### src/rtl/prince_dec_iter.sv
// -----------------------------------------------------------------------------
// prince_dec_iter
//
// Iterative PRINCE block cipher core, decryption direction. One PRINCE round
// is evaluated per clock; a block takes 11 cycles from acceptance to result.
// Decryption reuses the encryption round structure through the
// alpha-reflection property:
//   whitening in  = k0' = (k0 >>> 1) ^ (k0 >> 63)
//   whitening out = k0
//   round key     = k1 ^ alpha
//
// Configuration:
//   ZERO_OUT_IDLE (parameter, default 1): data_out reads 0 while out_valid is
//     low; with 0 it shows the internal state register at all times.
//   PRINCE_ENC_EN (macro, default undefined): adds a 'mode' input sampled at
//     acceptance. mode=1 encrypts (whitening in k0, out k0', round key k1),
//     mode=0 decrypts as above. Without the macro the core only decrypts.
//
// Ports:
//   clk        rising-edge clock
//   rst_n      asynchronous active-low reset
//   in_valid   ciphertext and key present on data_in / key_in
//   in_ready   core can accept (high only in IDLE)
//   data_in    64-bit ciphertext
//   key_in     128-bit key, k0 = key_in[127:64], k1 = key_in[63:0]
//   mode       (PRINCE_ENC_EN only) 1 = encrypt, 0 = decrypt
//   out_valid  plaintext valid, held until out_ready
//   out_ready  consumer accepts plaintext
//   data_out   64-bit plaintext
// -----------------------------------------------------------------------------
module prince_dec_iter #(
   parameter bit ZERO_OUT_IDLE = 1'b1
) (
   input  logic          clk,
   input  logic          rst_n,
   input  logic          in_valid,
   output logic          in_ready,
   input  logic [63:0]   data_in,
   input  logic [127:0]  key_in,
`ifdef PRINCE_ENC_EN
   input  logic          mode,
`endif
   output logic          out_valid,
   input  logic          out_ready,
   output logic [63:0]   data_out
);

   typedef enum logic [1:0] {
      IDLE = 2'd0,
      BUSY = 2'd1,
      DONE = 2'd2
   } fsm_e;

   localparam logic [63:0] ALPHA      = 64'hc0ac29b7c97c50dd;
   localparam logic [3:0]  LAST_ROUND = 4'd11;

   localparam logic [3:0] SBOX [16] = '{
      4'hB, 4'hF, 4'h3, 4'h2, 4'hA, 4'hC, 4'h9, 4'h1,
      4'h6, 4'h7, 4'h8, 4'h0, 4'hE, 4'h5, 4'hD, 4'h4
   };
   localparam logic [3:0] SBOX_INV [16] = '{
      4'hB, 4'h7, 4'h3, 4'h2, 4'hF, 4'hD, 4'h8, 4'h9,
      4'hA, 4'h6, 4'h4, 4'h0, 4'h5, 4'hE, 4'hC, 4'h1
   };

   // Nibble n (n = 0 at [63:60]) of the SR output takes input nibble SR_IDX[n].
   // The state is column-major: nibble 4*col + row, row r rotated left by r.
   localparam int SR_IDX [16] = '{
      0, 5, 10, 15, 4, 9, 14, 3, 8, 13, 2, 7, 12, 1, 6, 11
   };
   localparam int SR_INV_IDX [16] = '{
      0, 13, 10, 7, 4, 1, 14, 11, 8, 5, 2, 15, 12, 9, 6, 3
   };

   // -------------------------------------------------------------------------
   // Round primitives
   // -------------------------------------------------------------------------
   function automatic logic [63:0] sub_nib(input logic [63:0] x, input logic inv);
      logic [63:0] y;
      for (int n = 0; n < 16; n++)
         y[4*n +: 4] = inv ? SBOX_INV[x[4*n +: 4]] : SBOX[x[4*n +: 4]];
      return y;
   endfunction

   function automatic logic [63:0] shift_rows(input logic [63:0] x, input logic inv);
      logic [63:0] y;
      for (int n = 0; n < 16; n++)
         y[63 - 4*n -: 4] = inv ? x[63 - 4*SR_INV_IDX[n] -: 4] : x[63 - 4*SR_IDX[n] -: 4];
      return y;
   endfunction

   // M' = diag(M^0, M^1, M^1, M^0) over 16-bit chunks, MSB chunk first.
   // Inside a chunk, block (row r, col c) of M^k is the 4x4 identity with bit
   // (r + c + k) mod 4 cleared, bits counted from the nibble MSB.
   function automatic logic [63:0] m_prime(input logic [63:0] x);
      logic [63:0] y;
      int          k;
      y = '0;
      for (int h = 0; h < 4; h++) begin
         k = (h == 0 || h == 3) ? 0 : 1;
         for (int r = 0; r < 4; r++)
            for (int b = 0; b < 4; b++)
               for (int c = 0; c < 4; c++)
                  if (((r + c + k) % 4) != b)
                     y[63 - 16*h - 4*r - b] ^= x[63 - 16*h - 4*c - b];
      end
      return y;
   endfunction

   function automatic logic [63:0] round_const(input logic [3:0] idx);
      logic [63:0] rc;
      case (idx)
         4'd1:    rc = 64'h13198a2e03707344;
         4'd2:    rc = 64'ha4093822299f31d0;
         4'd3:    rc = 64'h082efa98ec4e6c89;
         4'd4:    rc = 64'h452821e638d01377;
         4'd5:    rc = 64'hbe5466cf34e90c6c;
         4'd6:    rc = 64'h7ef84f78fd955cb1;
         4'd7:    rc = 64'h85840851f1ac43aa;
         4'd8:    rc = 64'hc882d32f25323c54;
         4'd9:    rc = 64'h64a51195e0e3610d;
         4'd10:   rc = 64'hd3b5a399ca0c2399;
         4'd11:   rc = 64'hc0ac29b7c97c50dd;
         default: rc = 64'h0;
      endcase
      return rc;
   endfunction

   // One iteration for counter value c: forward rounds 1..5, the keyless
   // middle layer at 6, inverse rounds i = c-1 at 7..11. The last iteration
   // also folds in the output whitening.
   function automatic logic [63:0] round_fn(input logic [63:0] s, input logic [3:0] c,
                                            input logic [63:0] kr, input logic [63:0] kout);
      logic [63:0] r;
      if (c >= 4'd1 && c <= 4'd5) begin
         r = shift_rows(m_prime(sub_nib(s, 1'b0)), 1'b0) ^ round_const(c) ^ kr;
      end else if (c == 4'd6) begin
         r = sub_nib(m_prime(sub_nib(s, 1'b0)), 1'b1);
      end else if (c >= 4'd7 && c <= LAST_ROUND) begin
         r = sub_nib(m_prime(shift_rows(s ^ round_const(c - 4'd1) ^ kr, 1'b1)), 1'b1);
         if (c == LAST_ROUND)
            r = r ^ round_const(LAST_ROUND) ^ kr ^ kout;
      end else begin
         r = s;
      end
      return r;
   endfunction

   // -------------------------------------------------------------------------
   // Key schedule at acceptance
   // -------------------------------------------------------------------------
   logic [63:0] k0, k1, k0_prime;
   logic [63:0] k_white_in, k_white_out, k_round;

   assign k0       = key_in[127:64];
   assign k1       = key_in[63:0];
   assign k0_prime = {k0[0], k0[63:1]} ^ (k0 >> 63);

`ifdef PRINCE_ENC_EN
   assign k_white_in  = mode ? k0       : k0_prime;
   assign k_white_out = mode ? k0_prime : k0;
   assign k_round     = mode ? k1       : (k1 ^ ALPHA);
`else
   assign k_white_in  = k0_prime;
   assign k_white_out = k0;
   assign k_round     = k1 ^ ALPHA;
`endif

   // -------------------------------------------------------------------------
   // Control and datapath
   // -------------------------------------------------------------------------
   fsm_e        fsm_q, fsm_d;
   logic [3:0]  cnt_q, cnt_d;
   logic [63:0] state_q, state_d;
   logic [63:0] kr_q, kr_d;
   logic [63:0] kout_q, kout_d;
   logic        in_ready_q, in_ready_d;
   logic        out_valid_q, out_valid_d;

   always_comb begin
      // NOTE: every signal gets a default before the case so no path leaves
      // it unassigned; a missing default here would infer a latch.
      fsm_d       = fsm_q;
      cnt_d       = cnt_q;
      state_d     = state_q;
      kr_d        = kr_q;
      kout_d      = kout_q;
      in_ready_d  = in_ready_q;
      out_valid_d = out_valid_q;

      case (fsm_q)
         IDLE: begin
            in_ready_d  = 1'b1;
            out_valid_d = 1'b0;
            if (in_valid) begin
               state_d    = data_in ^ k_white_in ^ k_round;
               kr_d       = k_round;
               kout_d     = k_white_out;
               cnt_d      = 4'd1;
               fsm_d      = BUSY;
               in_ready_d = 1'b0;
            end
         end
         BUSY: begin
            state_d = round_fn(state_q, cnt_q, kr_q, kout_q);
            // >= rather than == so a corrupted counter can never run past 11.
            if (cnt_q >= LAST_ROUND) begin
               cnt_d       = '0;
               fsm_d       = DONE;
               out_valid_d = 1'b1;
            end else begin
               cnt_d = cnt_q + 4'd1;
            end
         end
         DONE: begin
            if (out_ready) begin
               fsm_d       = IDLE;
               out_valid_d = 1'b0;
               in_ready_d  = 1'b1;
            end
         end
         default: begin
            fsm_d       = IDLE;
            cnt_d       = '0;
            in_ready_d  = 1'b1;
            out_valid_d = 1'b0;
         end
      endcase
   end

   always_ff @(posedge clk or negedge rst_n) begin
      if (!rst_n) begin
         // NOTE: the key and state registers are reset along with control so
         // a reset mid-block leaves no trace of the key or the partial result.
         fsm_q       <= IDLE;
         cnt_q       <= '0;
         state_q     <= '0;
         kr_q        <= '0;
         kout_q      <= '0;
         in_ready_q  <= 1'b1;
         out_valid_q <= 1'b0;
      end else begin
         // NOTE: non-blocking assignments so every flop samples the values
         // from before this edge, independent of statement order.
         fsm_q       <= fsm_d;
         cnt_q       <= cnt_d;
         state_q     <= state_d;
         kr_q        <= kr_d;
         kout_q      <= kout_d;
         in_ready_q  <= in_ready_d;
         out_valid_q <= out_valid_d;
      end
   end

   assign in_ready  = in_ready_q;
   assign out_valid = out_valid_q;
   assign data_out  = (ZERO_OUT_IDLE && !out_valid_q) ? 64'h0 : state_q;

endmodule
### config.mk
export PLATFORM = ihp-sg13g2
export DESIGN_NAME = prince_dec_iter
export DESIGN_NICKNAME = d
export VERILOG_FILES = /design/src/rtl/prince_dec_iter.sv
export SDC_FILE = /design/constraint.sdc
export NUM_CORES = 1
export LEC_CHECK = 0
export BUFFER_PORTS_ARGS = -buffer_cell sg13g2_buf_4
export CAP_MARGIN = 5
export CORE_MARGIN = 25
export CORE_UTILIZATION = 30
export CTS_BUF_LIST = sg13g2_buf_2
export DETAILED_ROUTE_END_ITERATION = 8
export GPL_TIMING_DRIVEN = 0
export PLACE_DENSITY = 0.56
export SYNTH_ARGS = -nofsm -noshare
export SYNTH_HDL_FRONTEND = slang
export SYNTH_SLANG_ARGS = --single-unit
### constraint.sdc
create_clock -name clk -period 5.3 [get_ports clk]
set_input_delay 0.265 -clock clk [delete_from_list [all_inputs] [get_ports clk]]
set_output_delay 0.265 -clock clk [all_outputs]
set_load 0.01 [all_outputs]
Yosys cells after proc, flatten, opt, wreduce, memory -nomap -nowiden --
Memories as Yosys holds them, arrays and structs flattened. Index checks and enable logic that the tools add are counted.
Word-level totals: flip-flop bits (word level) 200, latch bits 0, memory bits (writable) 0, ROM bits 5088, bits of input ports 196, output and inout bits 66, word-level logic and storage cells 537, memories 50
Operators by class: $add $sub $neg 2, multiply operators 0, div/mod/pow operators 0, magnitude comparators 53, equality and inequality tests 8, shift operators 0, muxes and demuxes 122, bitwise logic cells 285, reductions and logical operators 10
Memories:
- (no name shown) | depth 16, bits a word 63, rd ports 1, clocked after memory_dff 0, write ports 0, line 112 | case (idx)
- (no name shown) | depth 16, bits a word 63, rd ports 1, clocked after memory_dff 0, write ports 0, line 112
- (no name shown) | depth 16, bits a word 4, rd ports 1, clocked after memory_dff 0, write ports 0, line 81 | y[4*n +: 4] = inv ? SBOX_INV[x[4*n +: 4]] : SBOX[x[4*n +: 4]];
- (no name shown) | depth 16, bits a word 4, rd ports 1, clocked after memory_dff 0, write ports 0, line 81
- (no name shown) | depth 16, bits a word 4, rd ports 1, clocked after memory_dff 0, write ports 0, line 81
- (no name shown) | depth 16, bits a word 4, rd ports 1, clocked after memory_dff 0, write ports 0, line 81
- 44 more memories
Operators by type and width (count):
- $mux 64 | 12
- $xor 64x64->64 | 8
- $mux 4 | 98
- $ge 5x5->1 const B | 48
- $not 4->5 | 48
- $xor 1x1->1 | 224
- $pmux 64 s2 | 1
- $not 32->32 | 2
- $xor 64x1->64 | 1
- $pmux 4 s3 | 1
- $reduce_and 2->1 | 4
- $mux 2 | 3
- $ne 2x2->1 const B | 3
- $pmux 2 s3 | 1
- $reduce_and 3->1 | 2
- $add 4x1->4 const B | 1
- $eq 4x3->1 const B | 1
- $eq 4x4->1 const B | 1
- $ge 4x1->1 const B | 1
- $ge 4x3->1 const B | 1
- $ge 4x4->1 const B | 1
- $le 4x3->1 const B | 1
- $le 4x4->1 const B | 1
- $mux 1 | 4
- other kinds (10) | 12

Depth between registers and ports, before layout --
Gate-level depths: netlist of the first run.
depth after elaboration 22, mapped depth 17, mapped depth without buffers 10

Worst setup path after synthesis of the first run --
No wires, ideal clock.
path type register to register, from register cnt_q[2], to register state_q[48], setup time 0.138 ns, arrival 1.885 ns, data required time 5.162 ns, path slack 3.276 ns, stages on the path, launching flop included 16, path buffers 5, clock period less this slack 2.024 ns, path through dfrbpq_1 -> buf_8 -> buf_16 -> buf_16 -> or2_1 -> buf_8 -> a22oi_1 -> o21ai_1 -> xnor2_1 -> xnor2_1 -> xnor2_1 -> buf_1 -> nor2_1 -> a221oi_1 -> mux2_1 -> a221oi_1
On the way: cells in the longest elaborated chain, start to end 21, elaborated cells on any way between the ends 42, classes of those cells 1 x add/sub; 4 x order compare; 3 x eq/ne; 13 x mux; 15 x bitwise; 3 x reduce/logical; 3 x memory
RTL lines:
- from (decl) | line 173 | logic [3:0] cnt_q, cnt_d;
- from (signal assigned) | line 246 | cnt_q <= cnt_d;
- $sub 4x1->4 | line 140 | r = sub_nib(m_prime(shift_rows(s ^ round_const(c - 4'd1) ^ kr, 1'b1)), 1'b1);
- $mem_v2 16x63
- $mux 64 | line 139 | end else if (c >= 4'd7 && c <= LAST_ROUND) begin
- $mux 64 | line 137 | end else if (c == 4'd6) begin
- $mux 64 | line 135 | if (c >= 4'd1 && c <= 4'd5) begin
- $mux 64 | line 191 | case (fsm_q)
- $xor 64x64->64 (2 in series) | line 140
- $xor 1x1->1 (2 in series) | line 105 | y[63 - 16*h - 4*r - b] ^= x[63 - 16*h - 4*c - b];
- $not 4->5 (not written as such) | line 81
- $mem_v2 16x4
- $mux 4 (not written as such) (2 in series) | line 81
- $xor 64x64->64 (2 in series) | line 142 | r = r ^ round_const(LAST_ROUND) ^ kr ^ kout;
- $mux 64 | line 141 | if (c == LAST_ROUND)
- $mux 64 | line 139
- $mux 64 | line 137
- $mux 64 | line 135
- $pmux 64 s2 | line 191
- to (signal assigned) | line 247 | state_q <= state_d;
- to (decl) | line 174 | logic [63:0] state_q, state_d;
Several ways; a longest one is shown, not always the timed one. The select of a mux whose other input is x is not followed. A chain may end at the register's enable or synchronous reset.

Worst setup path after layout of the first run --
from register cnt_q[2], to register state_q[31]
On the way: cells in the longest elaborated chain, start to end 22, elaborated cells on any way between the ends 43, classes of those cells 1 x add/sub; 4 x order compare; 3 x eq/ne; 13 x mux; 16 x bitwise; 3 x reduce/logical; 3 x memory
RTL lines (line):
- $sub 4x1->4 | 140
- $mem_v2 16x63
- $mux 64 | 139
- $mux 64 | 137
- $mux 64 | 135
- $mux 64 | 191
- $xor 64x64->64 (2 in series) | 140
- $xor 1x1->1 (2 in series) | 105
- (+2 left out)
- $mux 4 (not written as such) (2 in series) | 81
- $not 32->32 (no source line)
- $xor 64x64->64 (2 in series) | 142
- $mux 64 | 141
- $mux 64 | 139
- $mux 64 | 137
- $mux 64 | 135
- $pmux 64 s2 | 191
Several ways; a longest one is shown, not always the timed one. The select of a mux whose other input is x is not followed.

==> results.txt, run 1 <==
----------------------------------------------------
[STA]
  Final Skew ... 68.0 ps
  Max-slew headroom ... 0.669
  Final critical delay including setup and external delays ... 4500 ps
  Final Hold Vio Count ... 0
  Slew @ Worst Pin ... 830 ps
  Final clock period utilization by the worst path ... 0.849
  Setup TNS after final layout ... 0 ps
  Achievable clock frequency ... 0.222 GHz
  Number of max-fanout violations in the final report ... 1
  Setup repair after global routing missed its margin ... no
  Total setup violations reported at the end of the flow ... 0
  Pins Over Slew Limit ... 0

[Clock network]
  Htree depth ... 5
  Post-cts sizing count ... 0
  CTS max path bufs ... 3
  Skew-Pair Late Insertion Delay ... 650 ps
  Cts bufs inserted ... 49
  TritonCTS clock tree ... built
  Clk slew on worst S/H paths ... 130 ps
  TritonCTS Sinks ... 200
  Root Buffer ... sg13g2_buf_2
  Post-CTS setup buffer count ... 0

[Logic synthesis]
  Warnings from Yosys ... 1
  Xor/xnor share of the synthesized area ... 0.244
  Total of flip-flops plus latches after synthesis ... 200
  Dominant combinational cell family by area after synthesis ... XOR/XNOR gates
  Synthesized area ... 42000 um2
  Mux share of post-synthesis cell area ... 0.0648
  Cell with the most instances after synthesis ... sg13g2_xnor2_1
  Sequential share of the synthesized area ... 0.233
  Distinct cell type count after synthesis ... 38
  Post-synthesis share of cell area spent on and, or, nand and nor gates ... 0.187
  Yosys top cell area share ... 0.233
  Post-Synthesis Net Count ... 3395
  Synthesized area per cell ... 13.1 um2
  Synthesized instance count ... 3199
  Leading post-synthesis cells by instance count ... 501 x sg13g2_xnor2_1, 339 x sg13g2_o21ai_1, 337 x sg13g2_buf_1
  Dominant cell type by area after synthesis ... sg13g2_dfrbpq_1
  Ranking of synthesized cells by area ... sg13g2_dfrbpq_1 23%, sg13g2_xnor2_1 17%, sg13g2_o21ai_1 7.3%
  Area fraction in compound gates after synthesis ... 0.184
  Most used flip-flop cell after synthesis ... sg13g2_dfrbpq_1

[Routing]
  Detailed-routing iteration count for the pre-antenna-repair pass ... 5
  Antenna viol nets, final ... 0
  Residual DRC count ... 0
  Number of design-rule violations left by the first detailed-router iteration ... 3003
  Wirelength, routed ... 181000 um
  Topmost layer with routed signal wires ... Metal5
  Via count ... 27000
  Post-DR vias/cell ... 6.95
  Wire length the detailed router placed on Metal2 ... 73600 um
  Wire length on Metal3 ... 81800 um
  Sum of Metal4 wire segment lengths after detailed routing ... 22200 um
  Routed length per instance ... 46.6 um

[Worst setup path]
  Most frequent cell on the critical path ... sg13g2_buf_1
  Worst Setup Start Kind ... flop
  Data arrival time of the worst path ... 4980 ps
  Delay of the slowest cell on the worst path ... 460 ps
  Gate family responsible for the most delay along the worst path ... buffers and inverters
  Setup crit end kind ... flop
  Slowest stage cell, crit path ... sg13g2_buf_1
  Critical Path RT ... 5780 ps
  Cells along the critical path ... buf_8 -> buf_16 -> buf_1 -> buf_16 -> buf_1 -> nand2_1 -> nand2_1 -> a21oi_1 -> buf_2 -> nor2_1 -> buf_2 -> buf_1 -> buf_1 -> buf_1 -> buf_2 -> buf_1 -> buf_1 -> buf_1 -> a21oi_1 -> o21ai_1
  CP Buf/Inv Count ... 14
  CP Class ... flop to flop
  Worst-path maximum fanout ... 8

[GRT]
  Overflow left after global routing ... 0
  First-pass GRT wire length ... 239000 um
  GRT Resource Usage Total ... 0.128
  Number of antenna violations at the first check in global routing ... 1
  Largest net degree at the start of global routing ... 17
  Vias in the first global route ... 25200

[Floorplanning]
  Area of the placeable core ... 138000 um2
  Vert. Die Dim ... 424 um
  Die footprint ... 180000 um2
  Boundary Pins ... 262
  Initial standard-cell utilization of the core ... 0.304
  Die W ... 424 um
  Standard-cell rows ... 98
  Well tap count ... 0

[Placed design]
  Port buffer count ... 261
  Gpl congestion ... 0.644
  HPWL Detailed ... 151000 um

[Min path]
  Worst min-delay path category ... primary input to flop

[Cells and area]
  Synth-to-Final Area Change ... 20.2%
  Multi-input gate area ... 28600 um2
  Final net count ... 4078
  Sequential cell area ... 9800 um2
  Number of filler cells placed in the layout ... 9118
  Layout cell share with drive strength beyond 1 ... 0.0967

[Flow run]
  Max_cap viols ... 0

[Run status]
  Violated checks ... fanout limit
  Run status ... finished, violations left

----------------------------------------------------
## timing repair
action                     in CTS  in global routing
setup endpoints to repair       0                  0
hold endpoints to repair      168                 19
hold buffers                  148                 19
## worst register-to-register path, stage by stage, from the launching register on
cell             delay (ps)
sg13g2_dfrbpq_1         240
sg13g2_buf_8             90
sg13g2_buf_16            70
sg13g2_buf_1            210
sg13g2_buf_16           140
sg13g2_buf_1            190
sg13g2_nand2_1          250
sg13g2_nand2_1          190
sg13g2_a21oi_1           60
sg13g2_buf_2            160
sg13g2_nor2_1            80
sg13g2_buf_2            150
sg13g2_buf_1            350
sg13g2_buf_1            220
sg13g2_buf_1            320
sg13g2_buf_2            230
sg13g2_buf_1            400
sg13g2_buf_1            300
sg13g2_buf_1            460
sg13g2_a21oi_1          170
sg13g2_o21ai_1           60
## registers in the layout, indices dropped and copies added, names as in the netlist
signal / flops
state_q: 64
kr_q: 64
cnt_q: 4
kout_q: 64
in_ready: 1
out_valid: 1
fsm_q: 2
## placed cells by master, fill, tap and decap left out, types with 17 or more instances in the layout
| master | Yosys | final |
|---|---|---|
| sg13g2_and3_1 | 22 | 22 |
| sg13g2_inv_1 | 75 | 83 |
| sg13g2_nor2_1 | 176 | 176 |
| sg13g2_mux2_1 | 147 | 147 |
| sg13g2_nand2_1 | 256 | 256 |
| sg13g2_nor3_1 | 56 | 56 |
| sg13g2_nand2b_1 | 66 | 66 |
| sg13g2_or2_1 | 49 | 49 |
| sg13g2_o21ai_1 | 339 | 339 |
| sg13g2_nand4_1 | 24 | 24 |
| sg13g2_a221oi_1 | 76 | 76 |
| sg13g2_a21oi_1 | 178 | 178 |
| sg13g2_a21o_1 | 57 | 57 |
| sg13g2_and2_1 | 99 | 99 |
| sg13g2_nand3_1 | 83 | 83 |
| sg13g2_dlygate4sd3_1 | 0 | 167 |
| sg13g2_nor4_1 | 17 | 17 |
| sg13g2_buf_4 | 2 | 263 |
| sg13g2_xnor2_1 | 501 | 501 |
| sg13g2_buf_2 | 37 | 86 |
| sg13g2_xor2_1 | 205 | 205 |
| sg13g2_a22oi_1 | 110 | 110 |
| sg13g2_dfrbpq_1 | 200 | 200 |
| sg13g2_nor2b_1 | 19 | 19 |
| sg13g2_buf_1 | 337 | 541 |
## cell type report
class	count	share of cell area
Sequential cell	200	0.194
Multi-Input combinational cell	2532	0.566
Clock inverter	8	0.000862
Inverter	76	0.00822
Clock buffer	49	0.00880
Antenna cell	3	0.000323
Buffer	391	0.0639
Timing Repair Buffer	632	0.158
## logic make-up (layout without fill, tap and decap cells)
group           count (synthesis)  after routing
other cells                     0              3
mux                           149            149
buf+inv                       467           1156
compound gates                762            762
simple gates                  915            915
flops                         200            200
xor+xnor                      706            706
## through the flow
step	setup slack, ps	utilization	area (um2)	hold slack [ps]	std cells
after floorplan	3280	-	42000	273	3199
after global placement	2030	0.331	45800	317	3460
after detailed placement	1020	0.342	47300	318	3664
after CTS	911	0.363	50200	1.67	3869
after global routing	654	0.365	50500	-5.26	3891
final	800	0.365	50500	87.3	3891
## worst paths after layout
kind | startpoint | end | slack, ps | depth (start not counted)
max | cnt_q[2]$_DFFE_PN0P_ | state_q[31]$_DFFE_PN0P_ | 800 | 20
min | data_in[26] | state_q[26]$_DFFE_PN0P_ | 90 | 6
max reg2reg | cnt_q[2]$_DFFE_PN0P_ | state_q[31]$_DFFE_PN0P_ | 800 | 20
min reg2reg | kout_q[14]$_DFFE_PN0P_ | kout_q[14]$_DFFE_PN0P_ | 340 | 1
max in group asynchronous | rst_n | kr_q[58]$_DFFE_PN0P_ | 3730 | 7
min in group asynchronous | rst_n | state_q[30]$_DFFE_PN0P_ | 390 | 3
## metal layers
| layer | global-route usage | up-vias |
|---|---|---|
| Metal1 | - | 12300 |
| Metal2 | 0.274 | 12700 |
| Metal3 | 0.212 | 1837 |
| Metal4 | 0.0274 | 206 |
| Metal5 | 0.00687 | - |
Power of run 1 is not shown: default switching activity piles up to over one toggle a cycle in this logic, so the estimate is an artifact.
==> run 2, diff against run 1 <==
==> constraint.sdc (replaced) <==
create_clock -name clk -period 4.3 [get_ports clk]
set_input_delay 0.215 -clock clk [delete_from_list [all_inputs] [get_ports clk]]
set_output_delay 0.215 -clock clk [all_outputs]
set_load 0.01 [all_outputs]
==> run 2 against run 1 <==
Compared with the run above:
- the flow still finishes with violations (fanout limit)
- design area grew 0.79%
- sequential share of layout area shrank 0.15 points
- utilization grew 0.29 points
- die area is the same
- non-clock buffer count grew 24
- first-iteration DRC count shrank 1.4%
- maximum frequency grew 7.9%
- worst setup slack lost 670 ps
- register-to-register slack lost 670 ps
- count of clock-buffer cells in the layout is the same
==> results.txt, run 2 (synthesized netlist as in run 1, its figures left out) <==
----------------------------------------------------
[Run status]
  Run status ... finished, violations left
  Violated checks ... fanout limit

[Floorplanning]
  Standard-cell rows ... 98
  Well tap count ... 0
  Boundary Pins ... 262
  Die footprint ... 180000 um2
  Vert. Die Dim ... 424 um
  Area of the placeable core ... 138000 um2
  Die W ... 424 um
  Initial standard-cell utilization of the core ... 0.304

[Cells and area]
  Highest-count cells in the layout ignoring fill and taps ... 539 x sg13g2_buf_1, 501 x sg13g2_xnor2_1, 339 x sg13g2_o21ai_1
  Synth-to-Final Area Change ... 21.2%
  Commonest non-fill, non-tap cell in the layout ... sg13g2_buf_1
  Number of filler cells placed in the layout ... 9088
  Biggest registers after layout ... kout_q: 64 flops, kr_q: 64 flops, state_q: 64 flops
  Final net count ... 4102
  Layout cell share with drive strength beyond 1 ... 0.0969

[Placed design]
  HPWL Detailed ... 151000 um
  Port buffer count ... 261
  Gpl congestion ... 0.644

[Worst setup path]
  CP Class ... flop to flop
  Origin of the critical flop-to-flop path ... cnt_q[2]$_DFFE_PN0P_
  Data arrival time of the worst path ... 4620 ps
  Setup crit end kind ... flop
  Worst Setup Start Kind ... flop
  Worst-path maximum fanout ... 8
  Most frequent cell on the critical path ... sg13g2_buf_1
  Endpoint of the worst register-to-register path ... state_q[13]$_DFFE_PN0P_
  Cell depth of the worst flop-to-flop path ... 18
  Critical Path RT ... 4750 ps
  Slowest stage cell, crit path ... sg13g2_buf_1
  Cells along the critical path ... buf_8 -> buf_16 -> buf_1 -> buf_16 -> buf_1 -> nand2_1 -> nand2_1 -> a21oi_1 -> buf_2 -> nor2_1 -> buf_2 -> buf_1 -> buf_1 -> buf_1 -> buf_1 -> buf_1 -> a21oi_1 -> o21ai_1
  Delay of the slowest cell on the worst path ... 470 ps
  Worst R2R Setup Slack ... 130 ps

[STA]
  WHS ... 117 ps
  Setup TNS after final layout ... 0 ps
  Final Skew ... 72.0 ps
  Final clock period utilization by the worst path ... 0.970
  Pins Over Slew Limit ... 0
  Number of max-fanout violations in the final report ... 1
  Final Hold Vio Count ... 0
  Total setup violations reported at the end of the flow ... 0
  Achievable clock frequency ... 0.240 GHz
  Max-slew headroom ... 0.709
  Final critical delay including setup and external delays ... 4170 ps
  Setup repair after global routing missed its margin ... no
  Slew @ Worst Pin ... 729 ps

[Clock network]
  Clk slew on worst S/H paths ... 140 ps
  Htree depth ... 5
  Skew-Pair Late Insertion Delay ... 660 ps
  CTS max path bufs ... 3
  Root Buffer ... sg13g2_buf_2
  Cts bufs inserted ... 49
  TritonCTS clock tree ... built
  Post-CTS setup buffer count ... 0
  TritonCTS Sinks ... 200

[Routing]
  Routed length per instance ... 46.5 um
  Residual DRC count ... 0
  Wire length the detailed router placed on Metal2 ... 74000 um
  Wire length on Metal3 ... 81400 um
  Post-DR vias/cell ... 6.95
  Antenna viol nets, final ... 0
  Wirelength, routed ... 182000 um
  Via count ... 27200
  Sum of Metal4 wire segment lengths after detailed routing ... 22400 um
  Detailed-routing iteration count for the pre-antenna-repair pass ... 7
  Number of design-rule violations left by the first detailed-router iteration ... 2961

[Min path]
  Worst min-delay path category ... primary input to flop
  Worst Hold Endpoint ... state_q[7]$_DFFE_PN0P_
  Launch instance of the worst min-delay path ... data_in[7]
  Worst hold path cell count ... 7

[GRT]
  GRT Resource Usage Total ... 0.128
  Largest net degree at the start of global routing ... 17
  First-pass GRT wire length ... 240000 um
  Vias in the first global route ... 25300
  Number of antenna violations at the first check in global routing ... 1
  Overflow left after global routing ... 0

[Flow run]
  Max_cap viols ... 0

----------------------------------------------------
[run 2: cell type report]
class	instances	area (um2)	area share
Antenna cell	3	16.3	0.000321
Buffer	391	3230	0.0634
Clock buffer	49	445	0.00873
Clock inverter	8	43.5	0.000855
Inverter	76	415	0.00816
Multi-Input combinational cell	2532	28600	0.561
Sequential cell	200	9800	0.192
Timing Repair Buffer	656	8390	0.165
[run 2: stage by stage]
stage                      util  area (um2)  worst slack [ps]  instances
final                     0.368       50900               129       3915
after global routing      0.368       50900              31.1       3915
after CTS                 0.365       50500               114       3888
after detailed placement  0.342       47300              18.1       3664
after global placement    0.331       45800              1030       3460
after floorplan               -       42000              2280       3199
[run 2: metal layers]
layer   GRT usage  up-vias  share of wire
Metal2      0.274    12800           0.41
Metal3      0.212     1908           0.45
Metal4     0.0276      203           0.12
Metal5    0.00687        -          0.023
Metal1          -    12300              -
[run 2: critical path: cells and delay by family, from the launching register on]
kind | cells | cell delay [ps]
AOI/OAI and AO/OA | 3 | 310
and+or+nand+nor | 3 | 500
DFF | 1 | 240
buffers and inverters | 12 | 2890
[run 2: how the worst max path moves through the flow]
stage,startpoint,endpoint,slack (ps),cells after the start
CTS,cnt_q[2]$_DFFE_PN0P_,state_q[31]$_DFFE_PN0P_,110,20
global placement,cnt_q[2]$_DFFE_PN0P_,state_q[62]$_DFFE_PN0P_,1030,13
finish,cnt_q[2]$_DFFE_PN0P_,state_q[13]$_DFFE_PN0P_,130,18
floorplan,cnt_q[2]$_DFFE_PN0P_,state_q[48]$_DFFE_PN0P_,2280,15
global route,cnt_q[2]$_DFFE_PN0P_,state_q[26]$_DFFE_PN0P_,30,20
detailed placement,cnt_q[2]$_DFFE_PN0P_,state_q[31]$_DFFE_PN0P_,20,20
[run 2: timing repair]
item,CTS,global route
hold buffers,167,24
endpoints found under the hold margin,183,24
setup endpoints to repair,7,13
gates resized for setup,1,2
Power of run 2 is left out for the same reason.
==> run 3, diff against run 2 <==
--- a/config.mk
+++ b/config.mk
@@ -9,7 +9,7 @@
 export CAP_MARGIN = 5
 export CORE_MARGIN = 25
 export CORE_UTILIZATION = 30
-export CTS_BUF_LIST = sg13g2_buf_2
+export CTS_BUF_LIST = sg13g2_buf_4
 export DETAILED_ROUTE_END_ITERATION = 8
 export GPL_TIMING_DRIVEN = 0
 export PLACE_DENSITY = 0.56
==> run 3 against run 2 <==
Compared with the run above:
- the run still ends with fanout limit unresolved
- sequential share of layout area grew 0.27 points
- register-to-register slack about the same
- first-iteration DRC count fell by 1.6%
- cell count fell by 1.6%
- die area is the same
- critical path depth stayed put
- worst hold slack got worse by 40 ps
- design area decreased by 1.4%
- count of clock-buffer cells in the layout is the same
- highest routed layer unchanged
==> results.txt, run 3 (synthesized netlist as in run 1, its figures left out) <==
----------------------------------------------------
[Clock network]
  Skew-Pair Late Insertion Delay ... 520 ps
  TritonCTS clock tree ... built
  Post-CTS setup buffer count ... 0
  Root Buffer ... sg13g2_buf_4
  Clk slew on worst S/H paths ... 80 ps
  CTS max path bufs ... 3
  Htree depth ... 5
  TritonCTS Sinks ... 200
  Cts bufs inserted ... 49

[Worst setup path]
  Worst-path maximum fanout ... 8
  Worst Setup Start Kind ... flop
  Cells along the critical path ... buf_8 -> buf_16 -> buf_1 -> buf_16 -> buf_1 -> nand2_1 -> nand2_1 -> a21oi_1 -> buf_2 -> nor2_1 -> buf_2 -> buf_1 -> buf_1 -> buf_1 -> buf_1 -> buf_1 -> a21oi_1 -> a21oi_1
  Setup crit end kind ... flop
  Critical Path RT ... 4660 ps
  Delay of the slowest cell on the worst path ... 490 ps
  Gate family responsible for the most delay along the worst path ... buffers and inverters
  Most frequent cell on the critical path ... sg13g2_buf_1
  CP Buf/Inv Count ... 12
  CP Class ... flop to flop
  Slowest stage cell, crit path ... sg13g2_buf_1
  Data arrival time of the worst path ... 4530 ps

[Routing]
  Antenna viol nets, final ... 0
  Detailed-routing iteration count for the pre-antenna-repair pass ... 6
  Routed length per instance ... 46.9 um
  Via count ... 26800
  Post-DR vias/cell ... 6.97
  Residual DRC count ... 0
  Wirelength, routed ... 181000 um
  Number of design-rule violations left by the first detailed-router iteration ... 2914

[GRT]
  Fraction of Metal2 tracks used by global routing ... 0.273
  Largest net degree at the start of global routing ... 17
  Overflow left after global routing ... 0
  Vias in the first global route ... 25100
  Metal3 layer usage reported by global route ... 0.212
  Global routing's busiest layer ... Metal2
  First-pass GRT wire length ... 238000 um
  Global Route Metal4 Usage ... 0.0265
  Number of antenna violations at the first check in global routing ... 1
  GRT Resource Usage Total ... 0.128

[Flow run]
  Max_cap viols ... 0

[STA]
  Final Hold Vio Count ... 0
  Number of max-fanout violations in the final report ... 1
  Setup TNS after final layout ... 0 ps
  Pins Over Slew Limit ... 0
  Final clock period utilization by the worst path ... 0.969
  Total setup violations reported at the end of the flow ... 0
  Setup repair after global routing missed its margin ... no
  Final Skew ... 39.2 ps
  Achievable clock frequency ... 0.240 GHz
  Max-slew headroom ... 0.735
  Final critical delay including setup and external delays ... 4170 ps
  Slew @ Worst Pin ... 664 ps

[Floorplanning]
  Area of the placeable core ... 138000 um2
  Initial standard-cell utilization of the core ... 0.304
  Vert. Die Dim ... 424 um
  Standard-cell rows ... 98
  Die W ... 424 um
  Boundary Pins ... 262
  Die footprint ... 180000 um2
  Well tap count ... 0

[Run status]
  Violated checks ... fanout limit
  Run status ... finished, violations left

[Placed design]
  Placed Instance Area ... 47300 um2
  Gpl congestion ... 0.644
  HPWL Detailed ... 151000 um
  Port buffer count ... 261

[Cells and area]
  Final instance area ... 50200 um2
  Number of antenna cells inserted ... 0
  Commonest non-fill, non-tap cell in the layout ... sg13g2_buf_1
  Final net count ... 4043
  Number of filler cells placed in the layout ... 9139
  Highest-count cells in the layout ignoring fill and taps ... 539 x sg13g2_buf_1, 501 x sg13g2_xnor2_1, 339 x sg13g2_o21ai_1
  Sequential cell area ... 9800 um2
  Synth-to-Final Area Change ... 19.5%
  Layout cell share with drive strength beyond 1 ... 0.0984
  Multi-input gate area ... 28600 um2
  Biggest registers after layout ... kout_q: 64 flops, kr_q: 64 flops, state_q: 64 flops

[Min path]
  Worst min-delay path category ... primary input to flop

----------------------------------------------------
## run 3: changes by cell type in the layout (fill, tap and decap cells not counted), sizes merged
cell / previous run / this run
antennanp: 3 / 0
dlygate4sd3: 191 / 132
## run 3: layout make-up
class,count,share of cell area
Timing Repair Buffer,597,0.148
Inverter,76,0.00827
Clock buffer,49,0.0142
Sequential cell,200,0.195
Buffer,391,0.0643
Clock inverter,8,0.000867
Multi-Input combinational cell,2532,0.569
## run 3: metal layers
layer	wire length, um	share of wire	vias up
Metal3	81500	0.45	1845
Metal2	73300	0.41	12600
Metal5	3780	0.021	-
Metal1	-	-	12200
Metal4	22300	0.12	224
## run 3: worst reg2reg max path, delay by kind of cell, from the launching register on
kind                   cells  stage delay (ps)
AOI/OAI and AO/OA          3              350
buffers and inverters     12             2960
and+or+nand+nor            3              490
DFF                        1              210
## run 3: final timing paths
path,from,end,slack [ps],depth (start not counted)
worst max-delay path,cnt_q[2]$_DFFE_PN0P_,state_q[28]$_DFFE_PN0P_,130,18
worst min-delay path,data_in[17],state_q[17]$_DFFE_PN0P_,80,4
worst max register to register,cnt_q[2]$_DFFE_PN0P_,state_q[28]$_DFFE_PN0P_,130,18
max in group asynchronous,rst_n,kout_q[57]$_DFFE_PN0P_,2670,7
worst min register to register,kout_q[14]$_DFFE_PN0P_,kout_q[14]$_DFFE_PN0P_,330,1
min in group asynchronous,rst_n,state_q[30]$_DFFE_PN0P_,500,3
## run 3: what timing repair did
item | CTS | global route
hold buffers | 129 | 3
gates resized for setup | 1 | 2
endpoints found under the setup margin | 4 | 11
hold endpoints to repair | 131 | 3
## run 3: stage by stage
stage | hold slack (ps) | worst slack (ps) | cells | util
finish | 76.5 | 133 | 3853 | 0.363
global route | 21.5 | 66.9 | 3853 | 0.363
CTS | 16.8 | 150 | 3850 | 0.363
detailed placement | 318 | 18.1 | 3664 | 0.342
global placement | 317 | 1030 | 3460 | 0.331
floorplan | 273 | 2280 | 3199 | -
Power of run 3 is left out for the same reason.
